==> config.mk <==
export PLATFORM = asap7
export DESIGN_NAME = gpr_wb_arbiter
export DESIGN_NICKNAME = d
export VERILOG_FILES = /design/src/rtl/gpr_pkg.sv /design/src/rtl/rr_arbiter.sv /design/src/rtl/gpr_wb_arbiter.sv
export SDC_FILE = /design/constraint.sdc
export NUM_CORES = 1
export LEC_CHECK = 0
export ABC_CLOCK_PERIOD_IN_PS = 930
export BUFFER_PORTS_ARGS = -buffer_cell BUFx2_ASAP7_75t_R
export CAP_MARGIN = 20
export CELL_PAD_IN_SITES_DETAIL_PLACEMENT = 1
export CELL_PAD_IN_SITES_GLOBAL_PLACEMENT = 1
export CORE_MARGIN = 0.5
export CORE_UTILIZATION = 35
export CORNER = WC
export CTS_CLUSTER_DIAMETER = 30
export DETAILED_ROUTE_END_ITERATION = 12
export PLACE_DENSITY_LB_ADDON = 0.25
export SYNTH_ARGS = -nofsm -noshare
export SYNTH_HDL_FRONTEND = slang
export SYNTH_HIERARCHICAL = 1
export SYNTH_MINIMUM_KEEP_SIZE = 0
export SYNTH_SLANG_ARGS = --single-unit
export TNS_END_PERCENT = 100
==> constraint.sdc <==
# times in ps, capacitances in fF
create_clock -name clk -period 930 [get_ports clk]
set_clock_uncertainty 20 [all_clocks]
set_input_delay 46.5 -clock clk [delete_from_list [all_inputs] [get_ports clk]]
set_output_delay 46.5 -clock clk [all_outputs]
set_load 0.5 [all_outputs]
==> src/rtl/gpr_pkg.sv <==
// Shared widths and the write-back result payload for the GPR write-back path.
package gpr_pkg;

  localparam int unsigned GPR_ADDR_WIDTH  = 5;
  localparam int unsigned GPR_DATA_WIDTH  = 32;
  localparam int unsigned GPR_RS_ID_WIDTH = 5;

  typedef struct packed {
    logic [GPR_ADDR_WIDTH-1:0]  addr;
    logic [GPR_DATA_WIDTH-1:0]  value;
    logic [GPR_RS_ID_WIDTH-1:0] rs_id;
  } wb_result_t;

endpackage

==> src/rtl/rr_arbiter.sv <==
// Round-robin arbiter: one-hot grant plus encoded index, pointer advances past each grant.
module rr_arbiter #(
  parameter int unsigned N = 4,
  localparam int unsigned IDX_W = (N > 1) ? $clog2(N) : 1
) (
  input  logic             clk,
  input  logic             rst_n,
  input  logic [N-1:0]     req,
  output logic [N-1:0]     gnt,
  output logic [IDX_W-1:0] gnt_idx,
  output logic             gnt_valid
);

  logic [IDX_W-1:0] rr_ff;

  // First requester at or after the pointer, wrapping around.
  always_comb begin
    int unsigned k;
    k         = 0;
    gnt       = '0;
    gnt_idx   = '0;
    gnt_valid = 1'b0;
    for (int unsigned i = 0; i < N; i++) begin
      k = (32'(rr_ff) + i) % N;
      if (!gnt_valid && req[k]) begin
        gnt_valid = 1'b1;
        gnt_idx   = IDX_W'(k);
      end
    end
    gnt[gnt_idx] = gnt_valid;
  end

  always_ff @(posedge clk or negedge rst_n) begin
    if (!rst_n) begin
      rr_ff <= '0;
    end else if (gnt_valid) begin
      rr_ff <= (32'(gnt_idx) == N - 1) ? '0 : gnt_idx + IDX_W'(1);
    end
  end

endmodule

==> src/rtl/gpr_wb_arbiter.sv <==
// Write-back arbiter for the GPR write port: round-robin grant, CDB broadcast,
// and register-file write gated by destination ownership.
module gpr_wb_arbiter
  import gpr_pkg::*;
#(
  parameter int unsigned NUM_UNITS   = 4,
  parameter int unsigned RS_ID_WIDTH = 5
) (
  input  logic                      clk,
  input  logic                      rst_n,
  input  logic                      unit_valid [NUM_UNITS],
  output logic                      unit_ready [NUM_UNITS],
  input  logic [GPR_ADDR_WIDTH-1:0] unit_addr  [NUM_UNITS],
  input  logic [GPR_DATA_WIDTH-1:0] unit_value [NUM_UNITS],
  input  logic [RS_ID_WIDTH-1:0]    unit_rs_id [NUM_UNITS],
  output logic [GPR_ADDR_WIDTH-1:0] rf_check_addr,
  input  logic                      rf_check_valid,
  input  logic [RS_ID_WIDTH-1:0]    rf_check_rs_id,
  input  logic [GPR_ADDR_WIDTH-1:0] update_addr,
  input  logic                      update_enable,
  output logic [GPR_ADDR_WIDTH-1:0] write_addr,
  output logic                      write_enable,
  output logic [GPR_DATA_WIDTH-1:0] write_value,
  output logic                      cdb_valid,
  output logic [RS_ID_WIDTH-1:0]    cdb_rs_id,
  output logic [GPR_DATA_WIDTH-1:0] cdb_value
);

  localparam int unsigned IDX_W = (NUM_UNITS > 1) ? $clog2(NUM_UNITS) : 1;

  logic [NUM_UNITS-1:0] req;
  logic [NUM_UNITS-1:0] gnt;
  logic [IDX_W-1:0]     gnt_idx;
  logic                 gnt_valid;
  wb_result_t           grant_res;
  logic                 own;

  always_comb begin
    for (int unsigned i = 0; i < NUM_UNITS; i++) begin
      req[i]        = unit_valid[i];
      unit_ready[i] = gnt[i];
    end
  end

  rr_arbiter #(.N(NUM_UNITS)) u_rr (
    .clk       (clk),
    .rst_n     (rst_n),
    .req       (req),
    .gnt       (gnt),
    .gnt_idx   (gnt_idx),
    .gnt_valid (gnt_valid)
  );

  // Granted unit's payload and the ownership check against the register file.
  always_comb begin
    grant_res.addr  = unit_addr[gnt_idx];
    grant_res.value = unit_value[gnt_idx];
    grant_res.rs_id = GPR_RS_ID_WIDTH'(unit_rs_id[gnt_idx]);
    rf_check_addr   = gnt_valid ? grant_res.addr : '0;
    // A same-cycle update to our destination means a newer producer owns it.
    own = gnt_valid && !rf_check_valid
          && (rf_check_rs_id == RS_ID_WIDTH'(grant_res.rs_id))
          && !(update_enable && (update_addr == grant_res.addr));
  end

  always_ff @(posedge clk or negedge rst_n) begin
    if (!rst_n) begin
      cdb_valid    <= 1'b0;
      cdb_rs_id    <= '0;
      cdb_value    <= '0;
      write_enable <= 1'b0;
      write_addr   <= '0;
      write_value  <= '0;
    end else begin
      cdb_valid    <= gnt_valid;
      write_enable <= own;
      if (gnt_valid) begin
        cdb_rs_id   <= RS_ID_WIDTH'(grant_res.rs_id);
        cdb_value   <= grant_res.value;
        write_addr  <= grant_res.addr;
        write_value <= grant_res.value;
      end
    end
  end

endmodule

==> results of run 1 <==
cell usage after synthesis, drive strengths merged:
| cell type | n |
|---|---|
| AND2 | 73 |
| AND3 | 3 |
| AND5 | 1 |
| AO21 | 120 |
| AO22 | 1 |
| AO221 | 2 |
| AO32 | 1 |
| AOI21 | 4 |
| AOI221 | 1 |
| BUF | 72 |
| DFFASRHQN | 46 |
| INV | 69 |
| NAND2 | 16 |
| NOR2 | 14 |
| NOR3 | 2 |
| OA21 | 3 |
| OA211 | 47 |
| OAI21 | 3 |
| OAI22 | 1 |
| OR2 | 36 |
| OR3 | 3 |
| OR5 | 1 |
| TIEHI | 2 |
| XNOR2 | 7 |
| XOR2 | 1 |
through the flow:
| stage | utilization (%) | total power, W | hold slack [ps] |
|---|---|---|---|
| global placement | 47.7 | 0.000355 | 54.9 |
| floorplan | - | 0.000305 | -1.75 |
| detailed placement | 47.7 | 0.000358 | 56.7 |
| global route | 48.4 | 0.000401 | 4.41 |
| finish | 48.4 | 0.000382 | 10.8 |
| CTS | 48.4 | 0.000385 | 7.72 |
cell families (layout without fill, tap and decap cells):
| family | after synthesis | after routing | share of synthesized area [%] |
|---|---|---|---|
| xor gates and xnor gates | 8 | 8 | 2.18 |
| and+or+nand+nor | 149 | 149 | 22.6 |
| DFF | 46 | 46 | 29.6 |
| buffers and inverters | 141 | 359 | 15.0 |
| other | 2 | 46 | 0.148 |
| AOI/OAI and AO/OA | 183 | 183 | 30.5 |
flip-flops by register name, summed over array words and instances (netlist names):
register	count
write_addr	5
write_enable	1
cdb_valid	1
cdb_rs_id	5
cdb_value	32
u_rr/rr_ff	2
per-layer routing:
| metal | track usage [%] | wire length, um |
|---|---|---|
| M6 | 0 | 0 |
| M3 | 21.5 | 802 |
| M2 | 23.6 | 644 |
| M7 | 0 | 0 |
| M5 | 4.88 | 139 |
| M4 | 3.99 | 186 |
how the worst max path moves through the flow:
stage | depth (start not counted) | start | endpoint | slack (ps)
floorplan | 12 | u_rr/rr_ff[0] | write_enable | 345
finish | 8 | u_rr/rr_ff[0] | rf_check_addr[0] | 181
CTS | 8 | u_rr/rr_ff[0] | rf_check_addr[0] | 181
global route | 8 | u_rr/rr_ff[0] | rf_check_addr[0] | 153
detailed placement | 9 | u_rr/rr_ff[0] | write_enable | 198
global placement | 9 | u_rr/rr_ff[0] | write_enable | 209
where the power goes:
part           internal [W]  switching [W]  leakage, nW
combinational      0.000154       0.000110          674
sequential        0.0000818      0.0000106          115
clock            0.00000961      0.0000150         11.2
total              0.000246       0.000136          801
layout make-up:
cell class                      count  area [um^2]
Clock buffer                        7        0.656
Clock inverter                      1       0.0729
Fill cell                        1308         84.5
Inverter                           69         3.09
Multi-Input combinational cell    340         32.6
Sequential cell                    46         17.4
Tap cell                           94         2.74
Tie cell                           46         2.01
Timing Repair Buffer              282         20.6
worst max-delay path, delay by kind of cell, from the launching register on:
family / cells / cell delay [ps]
flops: 1 / 147
buf+inv: 2 / 124
compound gates: 3 / 217
simple gates: 3 / 102
timing repair:
action | in CTS | in global routing
hold buffers | 6 | 0
setup endpoints to repair | 0 | 0
endpoints found under the hold margin | 22 | 0
==> reports/results.ini, run 1 <==
[clock_tree]
clkSinkCount = 46
clk_pin_slew_ps = 38
post-cts-setup-buffers = 0
clk_path_buf_depth = 2
cts_resized = 0
clockRootBuffer = BUFx4
insertion_delay_ps = 85
htree_num_levels = 2
cts_tree = built
numCtsBuffers = 5

[placement]
placed_area_um2 = 78.1
dp_hpwl_um = 1340
place_worst_setup_slack_ps = 198
dp_cells = 871
port_buffers = 270
place.gp.congestion = 0.567

[sta]
period_minus_slack_ps = 749
fin_ws_ps = 181
tightest_slew_ps = 256
rsz0062_at_grt = false
period_share_pct = 80.5
max_freq_ghz = 1.34
finalHoldViolCount = 0
slew_headroom_pct = 19.9
setup_violations = 0
setup_tns_ps = 0
finalMaxSlewViolations = 0

[pwr]
powerDensity_nw_per_um2 = 4830
p_leak_nw = 801
vdd_ir_drop_max_mv = 1.77

[setup_path]
worstPathRequired_ps = 864
r2r-end = write_enable
crit_chain = NAND2x1, OA211x2, OA21x2, BUFx2, OA211x2, NOR2x1, AND2x2, BUFx2
slowest_delay_ps = 147
rr_worst_depth = 9
slowest_stage = DFFASRHQNx1
timing.rr.start = u_rr/rr_ff[0]
start_kind = flip-flop
r2r_slack_ps = 194
end_kind = output pin
crit_fanout = 42
critical_path_arrival_ps = 682
critPathKind = flip-flop to output pin

[detailed_routing]
first_pass_iters = 4
drtIter0Drc = 103
via_per_inst = 6.36
wl_per_cell_um = 2.00
drc = 0
vias = 5627
wl_um = 1770
drtAntennaViolNets = 0

[layout]
post-route-cell-area_um2 = 79.2
drive_gt1_share_pct = 58.4
syn_to_final_growth_pct = 34.4
diodes = 0
final_cells = 885
final_cell_mix = 282 x BUFx2, 120 x AO21x1, 73 x AND2x2
mostFrequentLayoutCell = BUFx2
nets = 976

[yosys]
yosys_warnings = 33
syn_area_per_cell_um2 = 0.111
synth_top_cell_by_area = DFFASRHQNx1
netlist_instances = 529
ys_seq_elements = 46
synthTopCellsByArea = DFFASRHQNx1 30%, AO21x1 18%, AND2x2 11%
synthesis.area_um2 = 59.0
ys_seq_area_share_pct = 29.6
yosys.area.top_type_share_pct = 29.6
synth_cell_type_count = 31

[min_path]
worstHoldStart = rf_check_rs_id[0]
hold_depth = 3
hold_path.class = primary input to flip-flop
hold-path-endpoint = write_enable

[floorplanning]
die_x_um = 14.0
fp-row-count = 47
die_area_um2 = 195
die_y_um = 14.0
core_um2 = 164
io_pins = 271
initial_core_util_pct = 36.0

[global_routing]
overflow = 0
grt_pass1_wl_um = 2750
grt_pass1_vias = 5953
grt_max_degree = 99
gr-usage-all-layers_pct = 11.0

[status]
status = finished, final reports clean

[flow_run]
drv_cap = 0

(Power assumes the default switching activity.)
==> inputs of run 2 (changes only) <==
Settings changed: ABC_CLOCK_PERIOD_IN_PS 930 to 750, CORE_UTILIZATION 35 to 33.
Clock period 930 ps to 750 ps, I/O delays scaled along.
==> run 2 against run 1 <==
Sequential cell count unchanged. Wire length shrank 3.3%. Final area is 0.59% higher. Register-to-register slack got worse by 170 ps. Via count fell by 0.18%. Critical path depth up 2. Sequential power is 22% higher. Setup slack got worse by 150 ps. Cell count grew 1.0%. Clock power increased by 21%. Hold slack got worse by 5.5 ps. Critical path type is now flip-flop to flip-flop. Largest cell class unchanged. Highest routed layer unchanged.
==> reports/results.ini, run 2 (synthesized netlist as in run 1, its figures left out) <==
[setup_path]
end_kind = flip-flop
cp_num_buf_inv = 3  ; +1
start_kind = flip-flop
r2r-end = write_enable
critPathKind = flip-flop to flip-flop
slowest_stage = DFFASRHQNx1
critical_path_arrival_ps = 788  ; +106 ps
critPathTopFamily = compound AO/OA/AOI/OAI gates
r2r_slack_ps = 27  ; -167 ps
timing.rr.start = u_rr/rr_ff[0]
worstPathRequired_ps = 816  ; -48 ps
crit_fanout = 25  ; -40%
slowest_delay_ps = 108  ; -40 ps
crit_chain = BUFx3, AOI221x1, OA21x2, INVx2, OA211x2, OR3x1, AO22x1, OR5x1, AND5x1, BUFx2
rr_worst_depth = 10  ; +1

[placement]
dp_cells = 878  ; +0.80%
port_buffers = 270  ; unchanged
place.gp.congestion = 0.576  ; +1.5%
dp_hpwl_um = 1370  ; +1.6%
placed_area_um2 = 78.4  ; +0.39%

[min_path]
hold_path.class = primary input to flip-flop
worstHoldStart = unit_valid[1]
hold-path-endpoint = u_rr/rr_ff[1]
hold_depth = 3  ; unchanged

[detailed_routing]
first_pass_iters = 3  ; -1
wl_per_cell_um = 1.92  ; -4.3%
wl_um = 1710  ; -3.3%
via_per_inst = 6.28  ; -1.2%
vias = 5617  ; -0.18%
drtAntennaViolNets = 0  ; unchanged
drtIter0Drc = 107  ; +3.9%
drc = 0  ; unchanged

[floorplanning]
initial_core_util_pct = 33.5  ; -2.5 points
core_um2 = 176  ; +7.3%
fp-row-count = 49  ; +4.3%
die_x_um = 14.4  ; +2.8%
die_area_um2 = 206  ; +5.6%
io_pins = 271  ; unchanged
die_y_um = 14.4  ; +2.8%

[layout]
syn_to_final_growth_pct = 35.2
post-route-cell-area_um2 = 79.7  ; +0.59%
final_cells = 894  ; +1.0%
seq_area_um2 = 17.4  ; unchanged
fillers = 1357  ; +3.7%
final_cell_mix = 286 x BUFx2, 120 x AO21x1, 73 x AND2x2
largest_reg_flops = 32  ; unchanged
nets = 981  ; +0.51%
top_register = cdb_value
drive_gt1_share_pct = 58.7  ; +0.26 points
diodes = 0  ; unchanged
top_regs = cdb_value x32, cdb_rs_id x5, write_addr x5
mostFrequentLayoutCell = BUFx2
multi_input_area_um2 = 32.6  ; unchanged

[flow_run]
drv_cap = 0  ; unchanged

[status]
status = finished, final reports clean

[pwr]
power_w = 0.000473  ; +24%
p_leak_nw = 807  ; +0.75%
powerDensity_nw_per_um2 = 5930  ; +23%
vdd_ir_drop_max_mv = 1.58  ; -11%

[global_routing]
gr-usage-all-layers_pct = 10.3  ; -0.74 points
grt_pass1_vias = 5959  ; +0.10%
grt_pass1_wl_um = 2750  ; about the same
overflow = 0  ; unchanged
grt_max_degree = 46  ; -54%

[sta]
finalHoldViolCount = 0  ; unchanged
slew_headroom_pct = 23.5  ; +3.7 points
period_share_pct = 96.3
setup_violations = 0  ; unchanged
tightest_slew_ps = 245  ; -11.8 ps
max_freq_ghz = 1.38
finalMaxSlewViolations = 0  ; unchanged
setup_tns_ps = 0  ; unchanged
period_minus_slack_ps = 723
rsz0062_at_grt = false

[clock_tree]
clk_pin_slew_ps = 38  ; about the same
clkSinkCount = 46  ; unchanged
clk_path_buf_depth = 2  ; unchanged
cts_tree = built
insertion_delay_ps = 84  ; about the same
numCtsBuffers = 5  ; unchanged
clockRootBuffer = BUFx4
cts_resized = 0  ; unchanged
htree_num_levels = 2  ; unchanged

run 2: changes by cell type in the layout (fill, tap and decap cells not counted), sizes merged:
cell  change
BUF       +5
run 2: tightest hold or removal path: cells and delay by family:
kind | cells | cell delay [ps]
AO/OA/AOI/OAI | 2 | 64
buffers and inverters | 1 | 35
run 2: worst max path at each step:
stage,start,end,slack (ps),cells past startpoint
global placement,u_rr/rr_ff[0],write_enable,12,9
finish,u_rr/rr_ff[0],write_enable,27,10
detailed placement,u_rr/rr_ff[0],write_enable,2,9
floorplan,u_rr/rr_ff[0],write_enable,165,12
global route,u_rr/rr_ff[1],write_enable,1,9
CTS,u_rr/rr_ff[1],write_enable,27,9
run 2: area by class of cell:
cell class | count | share of cell area, %
clock inverter | 1 | 0.0915
inverter | 69 | 3.88
sequential | 46 | 21.9
timing repair buffer | 287 | 26.3
tie | 46 | 2.52
multi-input combinational | 340 | 40.9
clock buffer | 7 | 0.823
tap | 98 | 3.59
run 2: routing by layer:
| metal | global-route usage, % | vias to the layer above | wire length, um |
|---|---|---|---|
| M1 | - | 2183 | - |
| M6 | 0 | 0 | 0 |
| M7 | 0 | - | 0 |
| M2 | 22.7 | 2886 | 647 |
| M3 | 19.8 | 404 | 763 |
| M4 | 3.89 | 144 | 190 |
| M5 | 3.98 | 0 | 113 |
run 2: repair_timing:
item	4_1_cts	5_1_grt
setup endpoints to repair	4	0
setup buffers	1	0
hold buffers	7	0
endpoints found under the hold margin	24	0
run 2: report_power, final:
part | total (W) | switching [W] | internal, W
Clock | 0.0000300 | 0.0000181 | 0.0000119
Sequential | 0.000113 | 0.0000114 | 0.000101
Combinational | 0.000330 | 0.000137 | 0.000192
Total | 0.000473 | 0.000166 | 0.000306
run 2: metrics by stage:
step                      setup slack [ps]  hold slack (ps)  util [%]
after detailed placement              2.38             51.4      44.6
after floorplan                        165            -10.7         -
after global routing                  1.42            0.267      45.3
final                                 27.5             5.34      45.3
after CTS                             27.3             1.59      45.3
after global placement                12.5             49.8      44.6
==> inputs of run 3 (changes only) <==
Settings changed: ABC_AREA set to 1, CORE_UTILIZATION 33 to 35, HOLD_SLACK_MARGIN set to 15.0, TNS_END_PERCENT 100 to unset.
==> run 3 against run 2 <==
Synthesized cell count grew 16%. Non-clock buffer count grew 43. Critical path type unchanged. Critical path depth rose by 9. Setup slack gained 4.9 ps. Global-route usage rose by 0.62 points. Clock-buffer cell count is 1 lower. Cell count grew 15%. Maximum frequency up 0.68%. Hold slack gained 12 ps.
==> reports/results.ini, run 3 <==
[yosys]
ys_seq_elements = 46  ; unchanged
synthTopCellsByArea = DFFASRHQNx1 25%, OA21x2 24%, NAND2x1 6.4%
synth_most_common_cell = OA21x2
netlist_instances = 615  ; +16%
synthesis.area_um2 = 69.5  ; +18%
yosys.area.top_type_share_pct = 25.1  ; -4.5 points
yosys_warnings = 33  ; unchanged
syn_area_per_cell_um2 = 0.113  ; +1.3%
ys.flop_type = DFFASRHQNx1
ys_top_cells_by_count = 163 x OA21x2, 79 x INVx1, 58 x BUFx2, 51 x NAND2x1, 46 x DFFASRHQNx1
synth_cell_type_count = 32  ; +3.2%
synth_top_cell_by_area = DFFASRHQNx1
async_flop_share_pct = 100  ; unchanged
ys_seq_area_share_pct = 25.1  ; -4.5 points

[clock_tree]
numCtsBuffers = 5  ; unchanged
clk_path_buf_depth = 2  ; unchanged
cts_tree = built
htree_num_levels = 2  ; unchanged
clkSinkCount = 46  ; unchanged
clk_pin_slew_ps = 43  ; +4 ps
insertion_delay_ps = 86  ; +2 ps
clockRootBuffer = BUFx4

[setup_path]
end_kind = flip-flop
crit_chain = BUFx6f, BUFx2, AND2x4, NOR2x2, NAND2x2, OAI21x1, NAND2x1, OAI21x1, INVx4, BUFx12f, BUFx4f, AND2x2, OAI21x1, NAND2x1, OAI21x1, BUFx2, NOR2x1, NAND3x1, NOR2x2
cpMostUsedCell = OAI21x1
critPathKind = flip-flop to flip-flop
slowest_stage = DFFASRHQNx1
crit_fanout = 26  ; +4.0%
start_kind = flip-flop
slowest_delay_ps = 101  ; -7 ps
critical_path_arrival_ps = 758  ; -30 ps
worstPathRequired_ps = 790  ; -25 ps

[detailed_routing]
first_pass_iters = 4  ; +1
vias = 6719  ; +20%
m2Wirelength_um = 765  ; +18%
drtIter0Drc = 91  ; -15%
drc = 0  ; unchanged
wl_m3_um = 1000  ; +31%
drtAntennaViolNets = 0  ; unchanged
routed-wl-m4_um = 205  ; +7.9%
via_per_inst = 6.52  ; +3.8%
wl_per_cell_um = 2.03  ; +5.8%
wl_um = 2090  ; +22%

[layout]
mostFrequentLayoutCell = BUFx2
syn_to_final_growth_pct = 36.1
diodes = 0  ; unchanged
top_regs = cdb_value x32, cdb_rs_id x5, write_addr x5
final_cells = 1030  ; +15%
fin_util_pct = 48.0  ; +2.6 points
drive_gt1_share_pct = 58.4  ; -0.25 points
top_register = cdb_value
largest_reg_flops = 32  ; unchanged
final_cell_mix = 318 x BUFx2, 163 x OA21x2, 77 x INVx1
nets = 1111  ; +13%
fillers = 1513  ; +11%

[floorplanning]
core_um2 = 197  ; +12%
fp-row-count = 52  ; +6.1%
io_pins = 271  ; unchanged
die_area_um2 = 228  ; +10%
initial_core_util_pct = 35.2  ; +1.7 points
die_y_um = 15.1  ; +5.0%
die_x_um = 15.1  ; +5.0%

[status]
status = finished, final reports clean

[global_routing]
grt_pass1_wl_um = 3190  ; +16%
gr-usage-all-layers_pct = 10.9  ; +0.62 points
grt_pass1_vias = 6753  ; +13%
grt_max_degree = 50  ; +8.7%
overflow = 0  ; unchanged

[sta]
finalHoldViolCount = 0  ; unchanged
period_share_pct = 95.7  ; -0.65 points
finalMaxSlewViolations = 0  ; unchanged
max_freq_ghz = 1.39  ; +0.68%
tightest_slew_ps = 201  ; -43.6 ps
whs_ps = 17.8  ; +12.5 ps
setup_violations = 0  ; unchanged
slew_headroom_pct = 37.2  ; +14 points
period_minus_slack_ps = 718  ; -4.87 ps

[placement]
dp_hpwl_um = 1580  ; +16%
place.gp.congestion = 0.567  ; -1.5%
port_buffers = 270  ; unchanged
dp_cells = 975  ; +11%

[min_path]
hold_path.class = primary input to flip-flop

[flow_run]
drv_cap = 0  ; unchanged

-- run 3: cell types whose count changed after synthesis, moves of 12 or more --
cell	before	now
AND2x2	73	16
OA21x2	3	163
AOI21x1	4	36
OAI21x1	3	35
OR2x2	36	1
AO21x1	120	41
INVx1	67	79
NAND2x1	16	51
NOR2x1	13	42
OA211x2	47	0
-- run 3: path summary, 6_finish.rpt --
kind	startpoint	endpoint	slack, ps	cells after the start
max in group asynchronous	rst_n	cdb_value[26]	622	4
min in group asynchronous	rst_n	cdb_rs_id[2]	24	4
min	unit_rs_id[4]	cdb_rs_id[4]	18	5
min reg2reg	cdb_rs_id[4]	cdb_rs_id[4]	63	1
max reg2reg	u_rr/rr_ff[0]	write_enable	32	19
max	u_rr/rr_ff[0]	write_enable	32	19
-- run 3: area by class of cell --
cell class              instances  area (um^2)  share of cell area, %
clock buffers                   6        0.685                  0.725
clock inverters                 2        0.146                  0.154
inverters                      83         3.85                   4.07
multi-input cells             413         42.4                   44.9
flip-flops and latches         46         17.4                   18.4
well taps                     104         3.03                   3.21
tie cells                      46         2.01                   2.13
repair buffers                330         24.9                   26.4
-- run 3: repair_timing --
item,CTS,global route
setup endpoints to repair,30,30
hold buffers,20,19
resized for setup,4,13
pin swaps,0,2
hold endpoints to repair,23,13
setup buffers,1,6
cloned,0,1
-- run 3: per-layer routing --
layer	part of all wire, %	track usage (%)
M2	37	23.7
M3	48	22.1
M4	9.8	3.36
M5	5.6	3.87
M6	0	0
M7	0	0
-- run 3: kinds of logic (layout without fill, tap and decap cells) --
kind of cell	after synthesis	count (layout)	synth area share (%)
AOI/OAI and AO/OA	277	277	41.4
xor gates and xnor gates	2	2	0.462
other	2	46	0.126
DFF	46	46	25.1
and+or+nand+nor	134	134	19.1
buffers and inverters	154	421	13.9
-- run 3: through the flow --
stage	worst slack (ps)	area (um^2)	TNS (ps)
global placement	7.25	89.6	0
global route	-1.81	94.5	-1.81
CTS	1.92	92.1	0
finish	32.3	94.5	0
floorplan	77.8	71.4	0
detailed placement	-6.06	89.6	-72.8
-- run 3: worst max-delay path, delay by kind of cell, from the launching register on --
| family | cells | cell delay, ps |
|---|---|---|
| buf+inv | 6 | 225 |
| simple gates | 9 | 235 |
| flops | 1 | 101 |
| compound gates | 4 | 93 |
Power of run 3 is left out: the tool's default activity adds up to more than one toggle a clock period on the data nets, which glitch-free logic cannot reach.
